### config.mk
export PLATFORM = asap7
export DESIGN_NAME = cam_soc_sysid_read_master
export DESIGN_NICKNAME = d
export VERILOG_FILES = /design/src/rtl/cam_soc_sysid_pkg.sv /design/src/rtl/cam_soc_sysid_read_master.sv
export SDC_FILE = /design/constraint.sdc
export NUM_CORES = 1
export LEC_CHECK = 0
export BUFFER_PORTS_ARGS = -buffer_cell BUFx2_ASAP7_75t_R
export CAP_MARGIN = 20
export CORE_MARGIN = 1
export CORE_UTILIZATION = 57
export CORNER = WC
export CTS_CLUSTER_DIAMETER = 50
export DETAILED_ROUTE_END_ITERATION = 16
export GPL_ROUTABILITY_DRIVEN = 0
export PLACE_DENSITY = 0.77
export SYNTH_ARGS = -nofsm -noshare
export SYNTH_HDL_FRONTEND = slang
export SYNTH_SLANG_ARGS = --single-unit
### constraint.sdc
# times in ps, capacitances in fF
create_clock -name clock -period 475 [get_ports clock]
set_input_delay 47.5 -clock clock [delete_from_list [all_inputs] [get_ports clock]]
set_output_delay 47.5 -clock clock [all_outputs]
set_load 0.5 [all_outputs]
### src/rtl/cam_soc_sysid_pkg.sv
// Shared types and constants for the system-ID checker and its Avalon read master.
package cam_soc_sysid_pkg;

  localparam int unsigned DATA_W  = 32;
  localparam int unsigned ERR_W   = 2;
  localparam int unsigned STALL_W = 8;
  localparam int unsigned RETRY_W = 3;

  typedef enum logic [2:0] {
    ST_IDLE,
    ST_RD_ID,
    ST_RD_TS,
    ST_EVAL,
    ST_FINISH
  } sysid_state_e;

  typedef enum logic [1:0] {
    RM_IDLE,
    RM_READ,
    RM_DROP
  } rm_state_e;

  localparam logic [ERR_W-1:0] ERR_NONE    = ERR_W'(0);
  localparam logic [ERR_W-1:0] ERR_ID      = ERR_W'(1);
  localparam logic [ERR_W-1:0] ERR_TS      = ERR_W'(2);
  localparam logic [ERR_W-1:0] ERR_TIMEOUT = ERR_W'(3);

  localparam logic SYSID_ADDR_ID = 1'b0;
  localparam logic SYSID_ADDR_TS = 1'b1;

  typedef struct packed {
    logic             pass;
    logic [ERR_W-1:0] err_code;
  } sysid_result_t;

  // ID mismatch outranks timestamp mismatch.
  function automatic sysid_result_t sysid_eval(input logic [DATA_W-1:0] id,
                                               input logic [DATA_W-1:0] ts,
                                               input logic [DATA_W-1:0] exp_id,
                                               input logic [DATA_W-1:0] exp_ts,
                                               input logic              check_ts);
    sysid_result_t r;
    r.pass     = 1'b0;
    r.err_code = ERR_NONE;
    if (id != exp_id) begin
      r.err_code = ERR_ID;
    end else if (check_ts && (ts != exp_ts)) begin
      r.err_code = ERR_TS;
    end else begin
      r.pass = 1'b1;
    end
    return r;
  endfunction

endpackage

### src/rtl/cam_soc_sysid_read_master.sv
// Single Avalon-MM read with waitrequest stall counter, timeout and bounded re-issue.
// After an accepted read, done_o pulses in the following cycle while avm_read_o is low.
module cam_soc_sysid_read_master
  import cam_soc_sysid_pkg::*;
#(
  parameter int unsigned TIMEOUT_CYCLES = 16,
  parameter int unsigned MAX_RETRIES    = 2
) (
  input  logic clock,
  input  logic reset_n,
  input  logic go_i,
  input  logic addr_i,
  input  logic avm_waitrequest_i,
  output logic avm_read_o,
  output logic avm_address_o,
  output logic done_o,
  output logic accept_c_o,
  output logic fail_c_o
);

  localparam logic [STALL_W-1:0] STALL_LAST = STALL_W'(TIMEOUT_CYCLES - 1);
  localparam logic [RETRY_W-1:0] RETRY_MAX  = RETRY_W'(MAX_RETRIES);

  rm_state_e            state_q, state_d;
  logic                 read_q, read_d;
  logic                 addr_q, addr_d;
  logic                 done_q, done_d;
  logic [STALL_W-1:0]   stall_q, stall_d;
  logic [RETRY_W-1:0]   retry_q, retry_d;
  logic                 timeout_c;

  assign accept_c_o = read_q & ~avm_waitrequest_i;
  assign timeout_c  = read_q & avm_waitrequest_i & (stall_q == STALL_LAST);
  assign fail_c_o   = timeout_c & (retry_q >= RETRY_MAX);

  assign avm_read_o    = read_q;
  assign avm_address_o = addr_q;
  assign done_o        = done_q;

  always_ff @(posedge clock or negedge reset_n) begin
    if (!reset_n) begin
      state_q <= RM_IDLE;
      read_q  <= 1'b0;
      addr_q  <= 1'b0;
      done_q  <= 1'b0;
      stall_q <= '0;
      retry_q <= '0;
    end else begin
      state_q <= state_d;
      read_q  <= read_d;
      addr_q  <= addr_d;
      done_q  <= done_d;
      stall_q <= stall_d;
      retry_q <= retry_d;
    end
  end

  always_comb begin
    state_d = state_q;
    read_d  = read_q;
    addr_d  = addr_q;
    done_d  = 1'b0;
    stall_d = stall_q;
    retry_d = retry_q;
    case (state_q)
      RM_IDLE: begin
        if (go_i) begin
          state_d = RM_READ;
          read_d  = 1'b1;
          addr_d  = addr_i;
          stall_d = '0;
          retry_d = '0;
        end
      end
      RM_READ: begin
        if (accept_c_o) begin
          state_d = RM_IDLE;
          read_d  = 1'b0;
          done_d  = 1'b1;
          stall_d = '0;
        end else if (timeout_c) begin
          read_d  = 1'b0;
          stall_d = '0;
          if (fail_c_o) begin
            state_d = RM_IDLE;
          end else begin
            state_d = RM_DROP;
            retry_d = retry_q + RETRY_W'(1);
          end
        end else begin
          stall_d = stall_q + STALL_W'(1);
        end
      end
      RM_DROP: begin
        // One idle cycle has elapsed; re-issue the same address.
        state_d = RM_READ;
        read_d  = 1'b1;
      end
      default: begin
        state_d = RM_IDLE;
        read_d  = 1'b0;
      end
    endcase
  end

endmodule

## Yosys cells after proc, flatten, opt, wreduce, memory -nomap -nowiden

Cells that the tools add are included.

| storage, ports and cells | value |
|---|---|
| flip-flop bits (word level) | 16 |
| output and inout port bits | 5 |
| input bits | 5 |

| operators by class | value |
|---|---|
| reduce and logical (&&, ||, !) cells | 6 |
| eq/ne operators | 8 |
| muxes and demuxes | 20 |
| $add $sub $neg | 2 |
| $lt $le $gt $ge | 1 |
| bitwise gates (word level) | 5 |

Operators with widths:

| operator | count |
|---|---|
| $mux W8 | 3 |
| $pmux W8 S2 | 1 |
| $mux W3 | 4 |
| $add A8 B1 Y8 const B | 1 |
| $eq A8 B4 Y1 const B | 1 |
| $mux W2 | 4 |
| $ne A2 B2 Y1 const B | 4 |
| $pmux W2 S3 | 1 |
| $pmux W3 S2 | 1 |
| $reduce_and A2 Y1 | 3 |
| $mux W1 | 5 |
| $reduce_and A5 Y1 | 1 |
| $and A1 B1 Y1 | 4 |
| $add A3 B1 Y3 const B | 1 |
| $ge A3 B2 Y1 const B | 1 |
| $ne A3 B3 Y1 const B | 1 |
| $pmux W1 S3 | 1 |
| $eq A2 B1 Y1 const B | 1 |
| $eq A2 B2 Y1 const B | 1 |
| $logic_not A2 Y1 | 1 |
| $reduce_bool A2 Y1 | 1 |
| $not A1 Y1 | 1 |

## Longest topological paths before layout

Gate-level depths: netlist of the first run.

| logic depth | value |
|---|---|
| depth in word-level cells | 7 |
| gate-level depth with buffers | 6 |
| depth with buffers taken out | 4 |

## Least setup slack after synthesis of the first run

Ideal clock, no wire load.

| timing path | value |
|---|---|
| path type | reg2reg |
| from | reg stall_q[0] |
| to | reg stall_q[7] |
| clock period less this slack | 389.6 ps |
| arrival time | 357.1 ps |
| buffers on the path | 2 |
| required time | 442.5 ps |
| stages on the path, launching flop included | 7 |
| setup time | 32.5 ps |
| setup slack | 85.4 ps |
| cells stage by stage | DFFASRHQNx1 > OR4x1 > BUFx6f > AOI211x1 > AO31x2 > OA211x2 > BUFx6f |

| between the ends | value |
|---|---|
| longest elaborated chain between the ends | 5 |

RTL lines:

| what | line | source |
|---|---|---|
| start, declared | cam_soc_sysid_read_master.sv:28 | `logic [STALL_W-1:0] stall_q, stall_d;` |
| start signal, assigned | cam_soc_sysid_read_master.sv:53 | `stall_q <= stall_d;` |
| branches (longest 2 deep; another with $add A8 B1 Y8) | n/a |  |
| $mux W8 * | cam_soc_sysid_read_master.sv:81 | `end else if (timeout_c) begin` |
| $mux W8 * | cam_soc_sysid_read_master.sv:76 | `if (accept_c_o) begin` |
| $pmux W8 S2 * | cam_soc_sysid_read_master.sv:65 | `case (state_q)` |

Every way passes the cells marked *.
A chain may end at the register's enable or synchronous reset.

==> results of run 1 <==
==> cell families (layout without fill, tap and decap cells) <==
| logic type | after synthesis | count (layout) | share of synthesized area (%) |
|---|---|---|---|
| other cells | 1 | 15 | 0.332 |
| flops | 15 | 15 | 43.1 |
| xor+xnor | 2 | 2 | 2.43 |
| buf+inv | 19 | 27 | 10.7 |
| compound gates | 24 | 24 | 23.3 |
| simple gates | 28 | 28 | 20.0 |
==> placed cells by master, fill, tap and decap left out, types with 3 or more instances in the layout <==
| cell | count |
|---|---|
| AND3x1 | 4 |
| AND4x1 | 3 |
| AO21x1 | 5 |
| BUFx2 | 16 |
| DFFASRHQNx1 | 15 |
| INVx1 | 10 |
| NOR2x1 | 6 |
| OA211x2 | 5 |
| OA21x2 | 4 |
| OR2x2 | 4 |
| OR4x1 | 3 |
| TIEHIx1 | 15 |
==> power by group through the flow <==
stage                     clock [mW]  sequential, mW  combinational [mW]
final                         0.0155          0.0318              0.0318
after global routing          0.0166          0.0321              0.0337
after CTS                     0.0159          0.0317              0.0320
after detailed placement           0          0.0325              0.0317
after global placement             0          0.0321              0.0314
after floorplan                    0          0.0299              0.0296
==> flip-flops by register name (all words and copies together) (netlist names) <==
register	count
avm_address_o	1
retry_q	3
stall_q	8
state_q	2
done_o	1
==> routing by layer <==
layer	vias up	wire [um]	track usage, %
M7	-	0	0
M6	0	0	0
M5	0	6	2.73
M4	8	17	1.53
M3	44	103	12.1
M2	480	73	13.3
M1	333	-	-
==> critical path, cell delays in order (launching register included) <==
cell and delay [ps]:
DFFASRHQNx1 131, INVx2 47, NAND3x1 54, NOR2x1 32, AND2x2 39, BUFx2 27
==> cell usage after synthesis <==
cell          n  share of area [%]
DFFASRHQNx1  15                 43
INVx1        10                3.3
NOR2x1        6                4.0
AO21x1        5                3.3
OA211x2       5                4.4
AND3x1        4                2.7
BUFx6f        4                4.4
OA21x2        4                3.1
OR2x2         4                2.7
AND4x1        3                2.3
BUFx3         3                2.0
OR4x1         3                2.3
AND2x2        2                1.3
AO31x2        2                3.5
AOI211x1      2                2.7
AOI21x1       2                1.8
NAND2x1       2                1.3
OAI21x1       2                1.8
OR3x1         2                1.3
AO221x1       1                1.1
BUFx2         1               0.55
INVx2         1               0.44
NAND3x1       1                1.2
OA31x2        1                1.7
OR5x1         1               0.88
TIEHIx1       1               0.33
XNOR2x2       1                1.2
XOR2x2        1                1.2
==> metrics by stage <==
| step | instance area [sq um] | utilization, % |
|---|---|---|
| finish | 15.0 | 68.9 |
| global route | 15.0 | 68.9 |
| detailed placement | 14.7 | 67.2 |
| global placement | 14.7 | 67.2 |
| floorplan | 13.8 | - |
| CTS | 15.0 | 68.9 |
==> worst max path at each step <==
stage                           from    endpoint  slack (ps)  cells after the start
after floorplan           stall_q[0]  stall_q[7]          85                      6
after global placement    stall_q[0]  stall_q[4]          91                      4
after detailed placement  stall_q[0]  stall_q[4]          84                      4
after CTS                 state_q[0]    fail_c_o          33                      5
after global routing      state_q[0]    fail_c_o          12                      5
final                     state_q[0]    fail_c_o          33                      5
==> cell type report <==
type / instances / area (sq um) / share of cell area (%)
inverter: 11 / 0.496 / 3.30
tap: 34 / 0.991 / 6.60
multi-input combinational: 54 / 6.04 / 40.2
clock buffer: 4 / 0.292 / 1.94
timing repair buffer: 12 / 0.875 / 5.82
tie: 15 / 0.656 / 4.36
sequential: 15 / 5.69 / 37.8
==> repair_timing <==
item | in CTS | in global routing
endpoints found under the hold margin | 15 | 0
hold buffers | 1 | 0
gates resized for setup | 0 | 0
==> flow_summary_export.csv, run 1 <==
group,metric,value,unit
power,power.leakage,139,nW
synth,synthCells,89,
drt,finalWirelength,201,um
placement,placedCellCount,140,
global_route,grt_max_degree,16,
timing,max_freq,2260,MHz
critical_path,critPathLaunchType,"flip-flop",
critical_path,endpoint_kind,"output port",
critical_path,cp.arrival,395,ps
run,drv_cap,0,
cells_and_area,fin_cells,145,
drt,ant_nets,0,
cts,cts_setup_buffers,0,
power,p_comb_share,40.2,%
power,p_per_area,5260,nW/um^2
cts,cts_inserted_buffers,3,
synth,ys_types,28,
floorplanning,die_h,6.81,um
floorplanning,core.rowCount,17,
placement,dp_slack,83.7,ps
power,power_switching,30.6,uW
global_route,grtUsageTotal,6.04,%
synth,yosys_warnings,1,
timing,slew_violations,0,
cells_and_area,n_antenna_cell,0,
cells_and_area,nFillCells,113,
timing,whs,8.95,ps
cts,cts_tree,"done",
critical_path,r2r_cells,4,
placement,dp_hpwl,151,um
floorplanning,dieArea,46.3,sq um
cts,cts_max_level,1,
power,swShare,38.6,%
timing,maxSlewHeadroom,51.2,%
drt,drc,0,
synth,yosysSeqAreaShare,43.1,%
global_route,grt_pass1_wl,341,um
global_route,grt_pass1_vias,790,
timing,clock_skew,4.97,ps
timing,worst_pin_slew,156,ps
critical_path,worstReg2RegEnd,"stall_q[4]",
cells_and_area,layout-drive-gt1-share,33.3,%
power,power_frac_seq,40.2,%
power,ir_drop,2030,uV
drt,drtPass1Iterations,2,
timing,finalSetupTns,0,ps
power,p_total,79.1,uW
cts,clockBufferDepth,2,
cts,clock-sinks,15,
power,p_clk_share,19.6,%
drt,vias,865,
critical_path,worstSetupPathType,"reg -> out",
floorplanning,dieWidth,6.81,um
cts,clock_latency,63,ps
cells_and_area,area_delta_synth_final,14.1,%
cts,cts_root_buffer,"BUFx2",
synth,synth_area_per_cell,0.148,sq um
timing,rsz0062_at_grt,"false",
outcome,status,"completed",
cells_and_area,nets,117,
synth,synth_seq_cells,15,
cts,clkTransAtPathRegs,40,ps
floorplanning,start_util,60.4,%
timing,fin_crit,442,ps
drt,drtIter0Drc,24,
power,intPower,48.4,uW
hold_path,hp-class,"in -> async",
timing,period_share,93.1,%
critical_path,ff2ff_setup_slack,76,ps
floorplanning,ios,10,
timing,final_hold_viol_count,0,
placement,io_buffers,9,
global_route,grt_overflow,0,
synth,netlist_area,13.2,sq um
timing,setup-violations-final,0,
critical_path,cp_max_fo,8,
timing,setup_ws,32.8,ps
drt,via_per_inst,5.97,
critical_path,rr_startpoint,"stall_q[0]",
critical_path,required,428,ps
floorplanning,core_area,21.8,sq um
drt,wl_per_cell,1.39,um
No activity file was read; power rests on OpenSTA's default activity.
==> inputs of run 2 (changes only) <==
--- a/config.mk
+++ b/config.mk
@@ -14,6 +14,7 @@
 export DETAILED_ROUTE_END_ITERATION = 16
 export GPL_ROUTABILITY_DRIVEN = 0
 export PLACE_DENSITY = 0.77
+export REMOVE_ABC_BUFFERS = 1
 export SYNTH_ARGS = -nofsm -noshare
 export SYNTH_HDL_FRONTEND = slang
 export SYNTH_SLANG_ARGS = --single-unit
==> run 2 against run 1 <==
Effect of this change: worst setup slack better by 6.0 ps; total power is 6.5% higher; combinational power down 2%; final cell count shrank 0.69%; via count is 1.2% higher; fmax increased by 1.4%; global-route usage shrank 0.15 points; register-to-register slack better by 6 ps; sequential power barely moved; non-clock buffer count decreased by 1; clock power up 39%; sequential cell count is the same.
==> flow_summary_export.csv, run 2 (synthesis gave the netlist of run 1 again) <==
group,metric,value,unit
outcome,status,"completed",
critical_path,cp_max_fo,8,
timing,clock_skew,6.25,ps
drt,wl_m3,99,um
cells_and_area,largest_reg_flops,8,
critical_path,critPathLaunchType,"flip-flop",
timing,final_hold_viol_count,0,
global_route,grt_pass1_vias,769,
timing,worst_pin_slew,175,ps
cells_and_area,top_register,"stall_q",
run,drv_cap,0,
cts,clkTransAtPathRegs,45,ps
cts,clock_latency,64,ps
floorplanning,dieWidth,6.81,um
drt,vias,875,
floorplanning,ios,10,
drt,drc,0,
cells_and_area,nets,116,
drt,finalWirelength,199,um
cts,cts_inserted_buffers,3,
critical_path,worstSetupPathType,"reg -> out",
floorplanning,die_h,6.81,um
floorplanning,dieArea,46.3,sq um
critical_path,startpoint,"state_q[0]",
cells_and_area,final_cell_mix,"15 x DFFASRHQNx1, 15 x TIEHIx1, 14 x BUFx2",
cts,cts_tree,"done",
critical_path,required,428,ps
timing,max_freq,2290,MHz
cts,clockBufferDepth,2,
cts,postCtsResizedCells,0,
critical_path,rr_startpoint,"stall_q[0]",
drt,drtPass1Iterations,2,
cells_and_area,nFillCells,111,
timing,rsz0062_at_grt,"false",
critical_path,cpLargestDelayFamily,"flip-flops",
cells_and_area,area_delta_synth_final,14.5,%
cts,cts_max_level,1,
floorplanning,start_util,60.4,%
placement,io_buffers,9,
cells_and_area,multi_input_area,6.04,sq um
critical_path,path_buf_inv,2,
critical_path,crit_chain,"INVx2, NAND3x1, NOR2x1, AND2x2, BUFx2",
cts,cts_setup_buffers,0,
drt,m2_length,74,um
cells_and_area,top_regs,"stall_q (8), retry_q (3), state_q (2)",
hold_path,hp-class,"in -> async",
cells_and_area,n_antenna_cell,0,
cells_and_area,seq_area,5.69,sq um
drt,ant_nets,0,
power,p_total,84.3,uW
cts,clock-sinks,15,
floorplanning,core.rowCount,17,
floorplanning,core_area,21.8,sq um
cells_and_area,layout-drive-gt1-share,32.7,%
drt,drtIter0Drc,6,
global_route,grt_overflow,0,
timing,finalSetupTns,0,ps
cells_and_area,fin_util,69.2,%
timing,whs,6.10,ps
placement,dp_hpwl,151,um
global_route,grtUsageTotal,5.88,%
critical_path,crit_path_max_incr_delay,128,ps
critical_path,cp.arrival,389,ps
critical_path,endpoint_kind,"output port",
timing,maxSlewHeadroom,45.3,%
global_route,grt_max_degree,17,
drt,highest_layer,"M5",
timing,setup-violations-final,0,
timing,slew_violations,0,
timing,fin_crit,436,ps
power,p_per_area,5590,nW/um^2
power,ir_drop,2250,uV
critical_path,cpMaxStageDelayCell,"DFFASRHQNx1",
drt,wl_m4,19,um
timing,period_share,91.8,%
cts,cts_root_buffer,"BUFx2",
drt,via_per_inst,6.08,
critical_path,cp.depth,5,
power,power.leakage,141,nW
critical_path,r2r_cells,4,
global_route,grt_pass1_wl,335,um
drt,wl_per_cell,1.38,um
-- run 2: cell types whose count changed in the layout (fill, tap and decap cells not counted), sizes merged --
| cell | previous run | this run |
|---|---|---|
| BUF | 16 | 15 |
-- run 2: repair_timing --
| action | CTS | global route |
|---|---|---|
| hold buffers | 1 | 0 |
| setup endpoints to repair | 0 | 0 |
| endpoints found under the hold margin | 15 | 0 |
-- run 2: metrics by stage --
stage               setup slack, ps  area [sq um]  std cells
floorplan                      99.9          12.9         95
global placement               88.4          14.6        139
detailed placement             83.3          14.6        139
CTS                            36.2          15.1        144
global route                   20.1          15.1        144
finish                         38.8          15.1        144
-- run 2: final cells by class --
class / instances / share of cell area (%)
Timing Repair Buffer: 11 / 5.31
Sequential cell: 15 / 37.7
Multi-Input combinational cell: 54 / 40.0
Tie cell: 15 / 4.35
Clock buffer: 4 / 2.80
Inverter: 11 / 3.29
Tap cell: 34 / 6.57
-- run 2: worst paths after layout --
path | slack, ps | end
max reg2reg | 82 | stall_q[4]
max in group asynchronous | 435 | retry_q[1]
min in group clock | 9 | avm_address_o
min | 6 | stall_q[4]
min reg2reg | 89 | stall_q[3]
max | 39 | fail_c_o
-- run 2: per-layer routing --
metal / global-route usage (%) / vias up
M4: 1.33 / 9
M6: 0 / 0
M1: - / 331
M2: 13.7 / 481
M3: 11.4 / 54
M5: 2.44 / 0
M7: 0 / -
-- run 2: worst register-to-register path, stage by stage, from the launching register on --
cell,delay [ps]
DFFASRHQNx1,120
OR4x1,101
AOI211x1,65
XNOR2x2,55
OA21x2,31
-- run 2: power by group --
group,switching [mW],internal [mW]
Clock,0.00951,0.0119
Combinational,0.0159,0.0151
Sequential,0.00542,0.0262
==> inputs of run 3 (changes only) <==
--- a/config.mk
+++ b/config.mk
@@ -10,6 +10,7 @@
 export CORE_MARGIN = 1
 export CORE_UTILIZATION = 57
 export CORNER = WC
+export CTS_BUF_LIST = BUFx8_ASAP7_75t_R BUFx16f_ASAP7_75t_R
 export CTS_CLUSTER_DIAMETER = 50
 export DETAILED_ROUTE_END_ITERATION = 16
 export GPL_ROUTABILITY_DRIVEN = 0
==> constraint.sdc (replaced) <==
# times in ps, capacitances in fF
create_clock -name clock -period 458 [get_ports clock]
set_input_delay 45.8 -clock clock [delete_from_list [all_inputs] [get_ports clock]]
set_output_delay 45.8 -clock clock [all_outputs]
set_load 0.5 [all_outputs]
==> run 3 against run 2 <==
Effect of this change: total power up 10%; clock power up 28%; sequential power up 4%; global-route usage up 0.41 points; sequential share of layout area down 0.36 points; design area up 0.97%; first-iteration DRC count up 100%; highest routed layer unchanged; largest power group unchanged; critical endpoint unchanged; final cell count unchanged; largest cell class unchanged; hold slack better by 9.3 ps.
==> flow_summary_export.csv, run 3 (synthesis gave the netlist of run 1 again) <==
group,metric,value,unit
critical_path,ff2ff_setup_slack,65,ps
timing,clock_skew,1.92,ps
drt,vias,913,
cts,holdBufCountCts,1,
cells_and_area,n_antenna_cell,0,
critical_path,worstReg2RegEnd,"stall_q[4]",
drt,drc,0,
critical_path,rr_startpoint,"stall_q[0]",
timing,worst_pin_slew,171,ps
critical_path,r2r_cells,4,
drt,ant_nets,0,
timing,slew_violations,0,
critical_path,critPathCapture,"fail_c_o",
timing,setup-violations-final,0,
cells_and_area,nFillCells,105,
cts,cts_setup_buffers,0,
floorplanning,dieWidth,6.81,um
power,power.leakage,144,nW
drt,drtPass1Iterations,2,
cts,clkTransAtPathRegs,19,ps
timing,maxSlewHeadroom,46.5,%
power,p_per_area,6100,nW/um^2
critical_path,cp.arrival,382,ps
cts,postCtsResizedCells,0,
timing,period_share,93.5,%
timing,rsz0062_at_grt,"false",
timing,finalSetupTns,0,ps
global_route,grt_pass1_vias,814,
cells_and_area,multi_input_area,6.04,sq um
global_route,grt_pass1_wl,346,um
floorplanning,core_area,21.8,sq um
hold_path,min-delay-start,"addr_i",
floorplanning,core.rowCount,17,
hold_path,hp-class,"in -> reg",
drt,via_per_inst,6.34,
floorplanning,die_h,6.81,um
global_route,grt_overflow,0,
drt,wl_per_cell,1.41,um
cells_and_area,seq_area,5.69,sq um
global_route,grt_max_degree,17,
cells_and_area,nets,116,
cts,cts_root_buffer,"BUFx8",
critical_path,critPathLaunchType,"flip-flop",
timing,final_hold_viol_count,0,
cts,clock-sinks,15,
outcome,status,"completed",
critical_path,worstSetupPathType,"reg -> out",
cts,cts_tree,"done",
floorplanning,ios,10,
timing,max_freq,2340,MHz
drt,drtIter0Drc,12,
cells_and_area,largest_reg_flops,8,
floorplanning,dieArea,46.3,sq um
placement,dp_hpwl,148,um
cts,clock_latency,61,ps
critical_path,cp_max_fo,8,
hold_path,hold_depth,2,
drt,finalWirelength,203,um
cells_and_area,area_delta_synth_final,15.6,%
cts,clockBufferDepth,2,
global_route,grtUsageTotal,6.29,%
cts,cts_max_level,1,
run,drv_cap,0,
power,p_total,92.9,uW
cells_and_area,final_cell_mix,"15 x DFFASRHQNx1, 15 x TIEHIx1, 11 x INVx1, 11 x BUFx2, 6 x NOR2x1",
timing,fin_crit,428,ps
cts,cts_inserted_buffers,3,
placement,io_buffers,9,
floorplanning,start_util,60.4,%
cells_and_area,layout-drive-gt1-share,31.8,%
critical_path,required,412,ps
critical_path,startpoint,"state_q[0]",
cells_and_area,top_regs,"stall_q (8), retry_q (3), state_q (2)",
power,ir_drop,2670,uV
critical_path,endpoint_kind,"output port",
cells_and_area,top_register,"stall_q",
==> run 3: cell count changes in the layout (fill, tap and decap cells not counted) <==
cell    previous run  this run
BUFx2             14        11
BUFx8              0         3
BUFx10             1         0
INVx1             10        11
==> run 3: layer usage <==
metal	vias to the layer above	routed length (um)	track usage, %
M4	11	18	1.81
M2	507	73	13.4
M6	0	0	0
M7	-	0	0
M1	331	-	-
M3	64	98	11.4
M5	0	13	4.68
==> run 3: report_power, final <==
group | switching (mW) | leakage (nW) | internal [mW]
Sequential | 0.00558 | 29.1 | 0.0274
Combinational | 0.0164 | 104 | 0.0157
Clock | 0.00993 | 10.3 | 0.0177
Total | 0.0319 | 144 | 0.0608
==> run 3: cell type report <==
class | instances | share of cell area (%)
multi-input cells | 54 | 39.6
flip-flops and latches | 15 | 37.3
well taps | 34 | 6.51
repair buffers | 11 | 5.26
tie cells | 15 | 4.31
clock buffers | 3 | 3.44
inverters | 11 | 3.25
clock inverters | 1 | 0.287
==> run 3: worst min-delay path by stage <==
stage and end:
6_report avm_address_o, 5_1_grt avm_address_o, 4_1_cts avm_address_o, 3_5_place_dp stall_q[4], 3_3_place_gp stall_q[5], 2_1_floorplan avm_address_o
==> run 3: through the flow <==
step           util (%)  std cells  setup WS [ps]  instance area (sq um)  hold slack (ps)
3_5_place_dp       66.9        139           65.5                   14.6             64.9
4_1_cts            69.9        144           29.5                   15.2             14.7
3_3_place_gp       66.9        139           71.6                   14.6             64.4
2_1_floorplan         -         95           82.9                   12.9             17.6
6_report           69.9        144           29.9                   15.2             15.4
5_1_grt            69.9        144           15.8                   15.2             15.0
==> run 3: critical path, stage by stage, from the launching register on <==
cell and delay [ps]:
DFFASRHQNx1 122, INVx2 46, NAND3x1 54, NOR2x1 32, AND2x2 38, BUFx2 27
